`src/rtl/tracking_pkg.sv`:
```
// Shared types and width helpers for the object tracker front end and Kalman stage.
package tracking_pkg;

  localparam int DEFAULT_COLOR_WIDTH = 10;
  localparam int DEFAULT_DISP_WIDTH  = 11;

  typedef enum logic [1:0] {
    ACCUM,
    DIVIDE,
    OUTPUT
  } state_e;

  // Coordinate sums need 3x the display width; the match count needs 2x.
  function automatic int sumWidth(input int dispWidth);
    return 3 * dispWidth;
  endfunction

  function automatic int cntWidth(input int dispWidth);
    return 2 * dispWidth;
  endfunction

endpackage

```
`src/rtl/serial_divider.sv`:
```
// Restoring serial divider producing one quotient bit per clock, MSB first.
module serial_divider #(
  parameter int DVD_W = 33,
  parameter int DVS_W = 22,
  parameter int QUO_W = 11
) (
  input  logic             clk,
  input  logic             reset,
  input  logic             start_i,
  input  logic [DVD_W-1:0] dividend_i,
  input  logic [DVS_W-1:0] divisor_i,
  output logic             done_o,
  output logic [QUO_W-1:0] quotient_o
);

  localparam int ITER_W = $clog2(DVD_W + 1);

  logic [DVD_W-1:0]  dvd_q, dvd_d;
  logic [DVS_W-1:0]  rem_q, rem_d;
  logic [DVS_W-1:0]  dvs_q;
  logic [ITER_W-1:0] iter_q;
  logic              busy_q;
  logic [DVS_W:0]    remShift;
  logic              qBit;
  logic              lastIter;

  // Quotient bits shift into the dividend register as its bits are consumed.
  always_comb begin
    remShift = {rem_q, dvd_q[DVD_W-1]};
    qBit     = (remShift >= {1'b0, dvs_q});
    rem_d    = qBit ? DVS_W'(remShift - {1'b0, dvs_q}) : remShift[DVS_W-1:0];
    dvd_d    = {dvd_q[DVD_W-2:0], qBit};
    lastIter = (iter_q == ITER_W'(DVD_W - 1));
  end

  // done_o and quotient_o reflect the final iteration so the caller can
  // register the result on the same edge the last bit is produced.
  assign done_o     = busy_q && lastIter;
  assign quotient_o = dvd_d[QUO_W-1:0];

  always_ff @(posedge clk) begin
    if (reset) begin
      dvd_q  <= '0;
      rem_q  <= '0;
      dvs_q  <= '0;
      iter_q <= '0;
      busy_q <= 1'b0;
    end else if (start_i) begin
      dvd_q  <= dividend_i;
      rem_q  <= '0;
      dvs_q  <= divisor_i;
      iter_q <= '0;
      busy_q <= 1'b1;
    end else if (busy_q) begin
      dvd_q  <= dvd_d;
      rem_q  <= rem_d;
      iter_q <= iter_q + ITER_W'(1);
      if (lastIter) begin
        busy_q <= 1'b0;
      end
    end
  end

endmodule

```
`src/rtl/object_centroid.sv`:
```
// Colour-window pixel classifier and per-frame centroid measurement for the tracker.
module object_centroid
  import tracking_pkg::*;
#(
  parameter int COLOR_WIDTH = DEFAULT_COLOR_WIDTH,
  parameter int DISP_WIDTH  = DEFAULT_DISP_WIDTH,
  parameter int MIN_PIXELS  = 16
) (
  input  logic                   clk,
  input  logic                   reset,
  input  logic                   pix_valid,
  input  logic [DISP_WIDTH-1:0]  pix_x,
  input  logic [DISP_WIDTH-1:0]  pix_y,
  input  logic [COLOR_WIDTH-1:0] pix_r,
  input  logic [COLOR_WIDTH-1:0] pix_g,
  input  logic [COLOR_WIDTH-1:0] pix_b,
  input  logic                   frame_end,
  input  logic [COLOR_WIDTH-1:0] tgt_r,
  input  logic [COLOR_WIDTH-1:0] tgt_g,
  input  logic [COLOR_WIDTH-1:0] tgt_b,
  input  logic [COLOR_WIDTH-1:0] tol,
  output logic                   meas_valid,
  input  logic                   meas_ready,
  output logic [DISP_WIDTH-1:0]  meas_x,
  output logic [DISP_WIDTH-1:0]  meas_y,
  output logic                   meas_found,
  output logic                   frame_dropped
);

  localparam int SUM_W = sumWidth(DISP_WIDTH);
  localparam int CNT_W = cntWidth(DISP_WIDTH);

  function automatic logic [COLOR_WIDTH-1:0] absDiff(input logic [COLOR_WIDTH-1:0] a,
                                                     input logic [COLOR_WIDTH-1:0] b);
    return (a >= b) ? (a - b) : (b - a);
  endfunction

  state_e                 state_q, state_d;
  logic [SUM_W-1:0]       sum_x_q, sum_y_q;
  logic [CNT_W-1:0]       cnt_q;
  logic [SUM_W-1:0]       sumXInc, sumYInc;
  logic [CNT_W-1:0]       cntInc;
  logic                   pixMatch;
  logic                   frameFound;
  logic                   divStart;
  logic                   doneX, doneY;
  logic [DISP_WIDTH-1:0]  quotX, quotY;
  logic                   meas_valid_q, meas_valid_d;
  logic [DISP_WIDTH-1:0]  meas_x_q, meas_x_d;
  logic [DISP_WIDTH-1:0]  meas_y_q, meas_y_d;
  logic                   meas_found_q, meas_found_d;
  logic                   frame_dropped_q, frame_dropped_d;

  // Running sums include the current pixel so a pixel coincident with
  // frame_end lands in the snapshot of the frame it ends.
  always_comb begin
    pixMatch = pix_valid
            && (absDiff(pix_r, tgt_r) <= tol)
            && (absDiff(pix_g, tgt_g) <= tol)
            && (absDiff(pix_b, tgt_b) <= tol);
    sumXInc    = sum_x_q + (pixMatch ? {{(SUM_W-DISP_WIDTH){1'b0}}, pix_x} : '0);
    sumYInc    = sum_y_q + (pixMatch ? {{(SUM_W-DISP_WIDTH){1'b0}}, pix_y} : '0);
    cntInc     = cnt_q + (pixMatch ? CNT_W'(1) : CNT_W'(0));
    frameFound = (cntInc >= CNT_W'(MIN_PIXELS)) && (cntInc != '0);
  end

  // Every frame_end restarts accumulation, whether the frame is kept or dropped.
  always_ff @(posedge clk) begin
    if (reset || frame_end) begin
      sum_x_q <= '0;
      sum_y_q <= '0;
      cnt_q   <= '0;
    end else begin
      sum_x_q <= sumXInc;
      sum_y_q <= sumYInc;
      cnt_q   <= cntInc;
    end
  end

  serial_divider #(
    .DVD_W (SUM_W),
    .DVS_W (CNT_W),
    .QUO_W (DISP_WIDTH)
  ) u_div_x (
    .clk        (clk),
    .reset      (reset),
    .start_i    (divStart),
    .dividend_i (sumXInc),
    .divisor_i  (cntInc),
    .done_o     (doneX),
    .quotient_o (quotX)
  );

  serial_divider #(
    .DVD_W (SUM_W),
    .DVS_W (CNT_W),
    .QUO_W (DISP_WIDTH)
  ) u_div_y (
    .clk        (clk),
    .reset      (reset),
    .start_i    (divStart),
    .dividend_i (sumYInc),
    .divisor_i  (cntInc),
    .done_o     (doneY),
    .quotient_o (quotY)
  );

  always_ff @(posedge clk) begin
    if (reset) begin
      state_q <= ACCUM;
    end else begin
      state_q <= state_d;
    end
  end

  always_comb begin
    state_d = state_q;
    case (state_q)
      ACCUM: begin
        if (frame_end) begin
          state_d = frameFound ? DIVIDE : OUTPUT;
        end
      end
      DIVIDE: begin
        if (doneX && doneY) begin
          state_d = OUTPUT;
        end
      end
      OUTPUT: begin
        if (meas_valid_q && meas_ready) begin
          state_d = ACCUM;
        end
      end
      default: state_d = ACCUM;
    endcase
  end

  // Measurement fields only move when a new result is produced, so they stay
  // stable for the whole time meas_valid is high.
  always_comb begin
    divStart        = (state_q == ACCUM) && frame_end && frameFound;
    meas_valid_d    = (state_d == OUTPUT);
    meas_x_d        = meas_x_q;
    meas_y_d        = meas_y_q;
    meas_found_d    = meas_found_q;
    frame_dropped_d = frame_end && (state_q != ACCUM);
    if ((state_q == ACCUM) && frame_end && !frameFound) begin
      meas_found_d = 1'b0;
    end else if ((state_q == DIVIDE) && doneX && doneY) begin
      meas_x_d     = quotX;
      meas_y_d     = quotY;
      meas_found_d = 1'b1;
    end
  end

  always_ff @(posedge clk) begin
    if (reset) begin
      meas_valid_q    <= 1'b0;
      meas_x_q        <= '0;
      meas_y_q        <= '0;
      meas_found_q    <= 1'b0;
      frame_dropped_q <= 1'b0;
    end else begin
      meas_valid_q    <= meas_valid_d;
      meas_x_q        <= meas_x_d;
      meas_y_q        <= meas_y_d;
      meas_found_q    <= meas_found_d;
      frame_dropped_q <= frame_dropped_d;
    end
  end

  assign meas_valid    = meas_valid_q;
  assign meas_x        = meas_x_q;
  assign meas_y        = meas_y_q;
  assign meas_found    = meas_found_q;
  assign frame_dropped = frame_dropped_q;

endmodule

```
`config.mk`:
```
export PLATFORM = ihp-sg13g2
export DESIGN_NAME = object_centroid
export DESIGN_NICKNAME = d
export VERILOG_FILES = /design/src/rtl/tracking_pkg.sv /design/src/rtl/serial_divider.sv /design/src/rtl/object_centroid.sv
export SDC_FILE = /design/constraint.sdc
export NUM_CORES = 1
export LEC_CHECK = 0
export ABC_CLOCK_PERIOD_IN_PS = 4500
export BUFFER_PORTS_ARGS = -buffer_cell sg13g2_buf_2
export CAP_MARGIN = 15
export CORE_MARGIN = 17
export CORE_UTILIZATION = 60
export DETAILED_ROUTE_END_ITERATION = 12
export MAX_ROUTING_LAYER = Metal4
export PLACE_DENSITY = 0.83
export SLEW_MARGIN = 25
export SYNTH_ARGS = -nofsm -noshare
export SYNTH_HDL_FRONTEND = slang
export SYNTH_HIERARCHICAL = 1
export SYNTH_SLANG_ARGS = --single-unit
```
`constraint.sdc`:
```
create_clock -name clk -period 4.5 [get_ports clk]
set_clock_uncertainty 0.2 [all_clocks]
set_input_delay 0.225 -clock clk [delete_from_list [all_inputs] [get_ports clk]]
set_output_delay 0.225 -clock clk [all_outputs]
set_load 0.02 [all_outputs]
```
==> results of run 1 <==
cells by family (layout without fill, tap and decap cells):
kind of cell,after synthesis,in the layout,synth area share
buffers and inverters,331,441,0.06900
DFF,282,282,0.3664
other,3,282,0.0005774
and+or+nand+nor,1338,1338,0.3097
xor gates and xnor gates,213,213,0.08200
AOI/OAI and AO/OA,589,589,0.1544
muxes,35,35,0.01790
how the worst max path moves through the flow:
stage / startpoint / end / slack [ns] / depth (start not counted)
2_1_floorplan: pix_r[0] / u_div_x/rem_q[11] / 0.83 / 30
3_5_place_dp: tgt_r[0] / u_div_x/rem_q[9] / 0.12 / 23
5_1_grt: tgt_r[0] / u_div_x/rem_q[9] / 0.13 / 23
3_3_place_gp: tgt_r[0] / u_div_y/rem_q[6] / 0.33 / 22
6_report: tgt_r[0] / u_div_x/rem_q[9] / 0.43 / 23
4_1_cts: tgt_r[0] / u_div_x/rem_q[9] / 0.45 / 23
registers in the layout (all words and copies together) (netlist names):
name and cells:
sum_x_q 33, sum_y_q 33, u_div_x/dvd_q 33, u_div_y/dvd_q 33
cnt_q 22, u_div_x/dvs_q 22, u_div_x/rem_q 22, u_div_y/dvs_q 22
u_div_y/rem_q 22, meas_x 11, meas_y 11, u_div_x/iter_q 6
u_div_y/iter_q 6, state_q 2, frame_dropped 1, meas_found 1
u_div_x/busy_q 1, u_div_y/busy_q 1
where the power goes:
group | switching (mW) | internal (mW)
Clock | 0.767 | 1.47
Sequential | 0.00606 | 3.41
Combinational | 0.322 | 0.194
Total | 1.10 | 5.07
cell usage in the layout (no fill, tap or decap), types with 42 or more instances in the layout:
master and n:
a21o_1 42, a21oi_1 321, a221oi_1 47, and2_1 107
buf_1 155, buf_2 125, dfrbpq_1 282, inv_1 105
nand2_1 420, nand2b_1 152, nand3_1 86, nand4_1 80
nor2_1 205, nor2b_1 64, nor3_1 66, o21ai_1 143
tiehi 282, xnor2_1 128, xor2_1 85
cell type report:
class                   instances  area [um^2]  area share
inverters                     107        593.3     0.01409
flip-flops and latches        282        13810      0.3280
clock buffers                  50         2072     0.04919
tie cells                     282         2047     0.04859
multi-input cells            2175        21270      0.5050
repair buffers                284         2324     0.05518
tightest hold or removal path: cells and delay by family:
family                 cells  cell delay, ns
and+or+nand+nor            2            0.18
buffers and inverters      1            0.09
metrics by stage:
stage | hold slack (ns) | instance area, um^2 | util
2_1_floorplan | 0.08074 | 39730 | -
3_3_place_gp | 0.08627 | 39980 | 0.6507
3_5_place_dp | 0.08954 | 39980 | 0.6507
4_1_cts | 0.008651 | 42120 | 0.6855
5_1_grt | 0.01621 | 42120 | 0.6855
6_report | 0.04323 | 42120 | 0.6855
layer usage:
metal | global-route usage | vias up
Metal5 | - | -
Metal4 | 0.004286 | 0
Metal3 | 0.1611 | 751
Metal2 | 0.3195 | 8965
Metal1 | - | 10160
==> run_results.csv, run 1 <==
group,metric,value,unit
critical_path,critPathMaxFanout,8,
sta,clock.fmax,0.2456,GHz
critical_path,rr_endpoint,"u_div_x/dvd_q[24]",
critical_path,reg2reg_slack,1.04,ns
yosys,yosysTopAreaCell,"dfrbpq_1",
clocking,clock_latency,0.31,ns
clocking,numCtsBuffers,45,
die,core_area,61440,um^2
yosys,synth_warnings,5,
global_routing,grt_pass1_wl,119400,um
yosys,syn_area,37710,um^2
outcome,status,"finished, final reports clean",
sta,rsz0062_at_grt,"no",
yosys,synth_seq_cells,282,
power,p_per_area,146.3,nW/um^2
critical_path,path_cells,"buf_2, nor2b_2, a221oi_1, a221oi_1, or3_1, nand2_2, mux2_1, xor2_1, nand2_1, a221oi_1, a221oi_1, nor4_2, buf_1, and3_1, and3_1, a22oi_1, and2_1, buf_1, or2_1, nor2_1, buf_1, a22oi_1, nand3_1",
clocking,cts_max_level,3,
hold_path,min-delay-start,"pix_x[9]",
yosys,synth_cells,2791,
clocking,holdBufCountCts,4,
power,ir_drop,2.150,mV
critical_path,worst_path_most_repeated_cell,"a221oi_1",
power,power.total,6.163,mW
place,dp_hpwl,57560,um
critical_path,critPathSlowestCell,"a221oi_1",
die,io-pin-count,122,
drt,dr_wl_metal4,4043,um
yosys,synthTopCellsByArea,"dfrbpq_1 (37%), nand2_1 (8.1%), a21oi_1 (7.7%)",
critical_path,critical_path_required,4.49,ns
clocking,clk_pin_slew_worst_paths,0.03,ns
global_routing,antenna_found_initial,0,
hold_path,min_to,"sum_x_q[9]",
critical_path,cp-end-kind,"flop",
global_routing,overflow,0,
clocking,clock_path_buffers,3,
run,maxCapViolations,0,
yosys,synth_most_common_cell,"nand2_1",
critical_path,cp-start-kind,"input pin",
drt,drt_iter0_drc,1449,
yosys,netlist.area_leader.share,0.3664,
drt,drtPass1Iterations,5,
yosys,yosysSeqAreaShare,0.3664,
sta,drv_fanout,0,
sta,timing.final.ws_setup,0.4289,ns
clocking,cts_tree,"built",
layout,fillers,3059,
sta,worstMarginPinSlew,0.4731,ns
sta,tns,0,ns
yosys,synth_cell_type_count,39,
place,port-buffer-count,121,
die,start_util,0.6137,
layout,instances_no_fill,3180,
yosys,syn_avg_cell_area,13.51,um^2
critical_path,reg2reg_depth,17,
yosys,synth-main-ff-cell,"dfrbpq_1",
place,gp_congestion,0.6622,
critical_path,critical-path-top-delay-family,"simple AND/OR/NAND/NOR gates",
sta,setup_viol,0,
critical_path,cp_num_buf_inv,4,
layout,num_antenna_cells,0,
layout,fin_nets,3274,
clocking,cts-root-buf,"buf_8",
power,p_leak,1414,nW
hold_path,hp-class,"input pin to flop",
critical_path,cpPeakStageDelay,0.39,ns
global_routing,grt_max_degree,9,
global_routing,grt_pass1_vias,19160,
drt,drt_wl_total,73250,um
drt,routed.top_layer,"Metal4",
clocking,cts_setup_buffers,0,
critical_path,critPathArrivalTime,4.06,ns
drt,vias,19880,
sta,hold_violations,0,
drt,vias_per_cell,6.251,
clocking,clkSinkCount,282,
layout,drive_above_1_share,0.06101,
hold_path,whs_path_depth,3,
die,die_h,284.7,um
drt,wl_per_cell,23.03,um
global_routing,grt_usage,0.1616,
place,dp_cells,3126,
die,nWellTaps,0,
layout,synthToLayoutAreaGrowth,11.70,%
drt,metal3_length,28660,um
clocking,ctsResizeCount,0,
die,die_width,284.7,um
place,place_ws,0.1204,ns
sta,post-route-min-period,4.071,ns
die,rows,65,
sta,min_period_over_period,0.9047,
critical_path,r2r-start,"sum_x_q[0]",
sta,maxSlewHeadroom,0.8113,
drt,ant_nets,0,
drt,wl_metal2,40550,um
critical_path,worstSetupPathType,"input pin to flop",
die,die-area,81050,um^2
yosys,synth_commonest_cells,"nand2_1 (420), a21oi_1 (321), dfrbpq_1 (282)",
sta,slew_viol_final,0,
drt,drc,0,
Power figures use the tool's default switching activity.
==> inputs of run 2 (changes only) <==
--- a/config.mk
+++ b/config.mk
@@ -8,7 +8,7 @@
 export ABC_CLOCK_PERIOD_IN_PS = 4500
 export BUFFER_PORTS_ARGS = -buffer_cell sg13g2_buf_2
 export CAP_MARGIN = 15
-export CORE_MARGIN = 17
+export CORE_MARGIN = 22
 export CORE_UTILIZATION = 60
 export DETAILED_ROUTE_END_ITERATION = 12
 export MAX_ROUTING_LAYER = Metal4
==> run 2 against run 1 <==
First-iteration DRC count down 3.0%. Maximum frequency down 1.8%. Sequential power about the same. Largest power group unchanged. Flip-flop and latch count unchanged. Largest cell class unchanged. Highest routed layer unchanged. Cell count about the same. Routed wire length down 0.18%. Critical path depth down 2. Die area up 7.1%.
==> run_results.csv, run 2 (synthesized netlist as in run 1, its figures left out) <==
group,metric,value,unit
drt,vias,19930,
drt,drc,0,
sta,clock.fmax,0.2413,GHz
sta,worstMarginPinSlew,0.5104,ns
outcome,status,"finished, final reports clean",
sta,slew_viol_final,0,
critical_path,r2r-start,"sum_x_q[0]",
die,die-area,86840,um^2
critical_path,cp_num_buf_inv,3,
global_routing,grt_max_degree,9,
drt,wl_per_cell,22.98,um
die,die_width,294.7,um
clocking,cts-root-buf,"buf_8",
critical_path,cp-start-kind,"input pin",
die,core_area,62510,um^2
place,dpl_cell_area,39990,um^2
critical_path,worstSetupPathType,"input pin to flop",
layout,drive_above_1_share,0.06097,
clocking,numCtsBuffers,45,
hold_path,min-delay-start,"pix_y[0]",
clocking,clock_latency,0.32,ns
critical_path,critPathMaxFanout,8,
sta,post-route-min-period,4.145,ns
drt,drtPass1Iterations,5,
clocking,cts_setup_buffers,0,
critical_path,path_cells,"buf_2, nor2b_2, a221oi_1, a221oi_1, or3_1, nand2_2, mux2_1, xor2_1, nand2_1, a221oi_1, a221oi_1, nor4_2, buf_1, and3_1, and3_1, a22oi_1, and2_1, nor2_1, nand2_1, buf_2, o21ai_1",
power,ir_drop,4.890,mV
layout,num_antenna_cells,0,
clocking,cts_max_level,3,
global_routing,antenna_found_initial,0,
clocking,cts_tree,"built",
global_routing,grt_pass1_vias,19010,
layout,layout_common_cells,"nand2_1 (420), a21oi_1 (321), dfrbpq_1 (282), tiehi (282), nor2_1 (205)",
power,p_per_area,146.0,nW/um^2
sta,rsz0062_at_grt,"no",
layout,final_area,42140,um^2
power,p_leak,1482,nW
sta,timing.final.ws_setup,0.3549,ns
hold_path,hp-class,"input pin to flop",
die,rows,66,
sta,hold_violations,0,
critical_path,reg2reg_slack,1.11,ns
sta,tns,0,ns
critical_path,critPathArrivalTime,4.12,ns
sta,drv_fanout,0,
critical_path,critical-path-top-delay-family,"simple AND/OR/NAND/NOR gates",
critical_path,reg2reg_depth,17,
die,nWellTaps,0,
clocking,clkSinkCount,282,
drt,drt_iter0_drc,1406,
die,die_h,294.7,um
layout,synthToLayoutAreaGrowth,11.77,%
place,place_ws,0.1166,ns
global_routing,overflow,0,
clocking,holdBufCountCts,5,
hold_path,whs_path_depth,4,
sta,maxSlewHeadroom,0.7965,
critical_path,rr_endpoint,"u_div_x/dvd_q[24]",
place,dp_hpwl,56980,um
critical_path,critPathSlowestCell,"a221oi_1",
clocking,clk_pin_slew_worst_paths,0.03,ns
layout,fin_nets,3276,
critical_path,critical_path_required,4.48,ns
critical_path,cp-end-kind,"flop",
global_routing,grt_pass1_wl,118400,um
drt,drt_wl_total,73120,um
die,io-pin-count,122,
die,start_util,0.6032,
critical_path,worst_path_most_repeated_cell,"a221oi_1",
place,port-buffer-count,121,
drt,vias_per_cell,6.265,
clocking,ctsResizeCount,0,
critical_path,cp.depth,21,
hold_path,min_to,"sum_y_q[0]",
place,gp_congestion,0.6524,
global_routing,grt_usage,0.1508,
sta,setup_viol,0,
layout,layout_commonest_cell,"nand2_1",
clocking,clock_path_buffers,3,
drt,ant_nets,0,
sta,min_period_over_period,0.9211,
run,maxCapViolations,0,
critical_path,cpPeakStageDelay,0.39,ns
## run 2: cell count changes in the layout (fill, tap and decap cells not counted), sizes merged
cell	previous run	this run
dlygate4sd3	4	5
buf	330	331
## run 2: power breakdown
part	internal [mW]	total, mW	switching [mW]
combinational	0.194	0.517	0.323
sequential	3.41	3.41	0.00582
clock	1.46	2.22	0.755
total	5.07	6.15	1.08
## run 2: final cells by class
cell class | count | area, um^2
fillers | 3129 | 20370
multi-input cells | 2175 | 21270
inverters | 107 | 593.3
clock buffers | 50 | 2072
tie cells | 282 | 2047
repair buffers | 286 | 2348
flip-flops and latches | 282 | 13810
## run 2: how the worst max path moves through the flow
stage,startpoint,to,slack (ns)
final,tgt_r[0],u_div_x/rem_q[11],0.35
after global routing,tgt_r[0],u_div_x/rem_q[12],0.1
after global placement,tgt_r[0],u_div_x/rem_q[13],0.35
after detailed placement,tgt_r[0],u_div_x/rem_q[11],0.12
after CTS,tgt_r[0],u_div_x/rem_q[11],0.47
after floorplan,pix_r[0],u_div_x/rem_q[11],0.83
## run 2: stage by stage
stage / power [mW] / cells / utilization / hold slack, ns
floorplan: 3.823 / 3070 / - / 0.08074
global placement: 3.924 / 3127 / 0.6397 / 0.08803
detailed placement: 3.939 / 3127 / 0.6397 / 0.09212
CTS: 6.150 / 3182 / 0.6742 / 0.03038
global route: 6.302 / 3182 / 0.6742 / 0.02579
finish: 6.152 / 3182 / 0.6742 / 0.06890
## run 2: metal layers
layer / routed length (um) / up-vias / track usage
Metal1: - / 10160 / -
Metal4: 4126 / 0 / 0.003508
Metal2: 40220 / 9001 / 0.2962
Metal3: 28770 / 773 / 0.1522
Metal5: 0 / - / -
## run 2: tightest hold or removal path, delay by kind of cell
| family | cells | cell delay (ns) |
|---|---|---|
| buffers and inverters | 1 | 0.08 |
| xor gates and xnor gates | 1 | 0.10 |
| and+or+nand+nor | 2 | 0.14 |
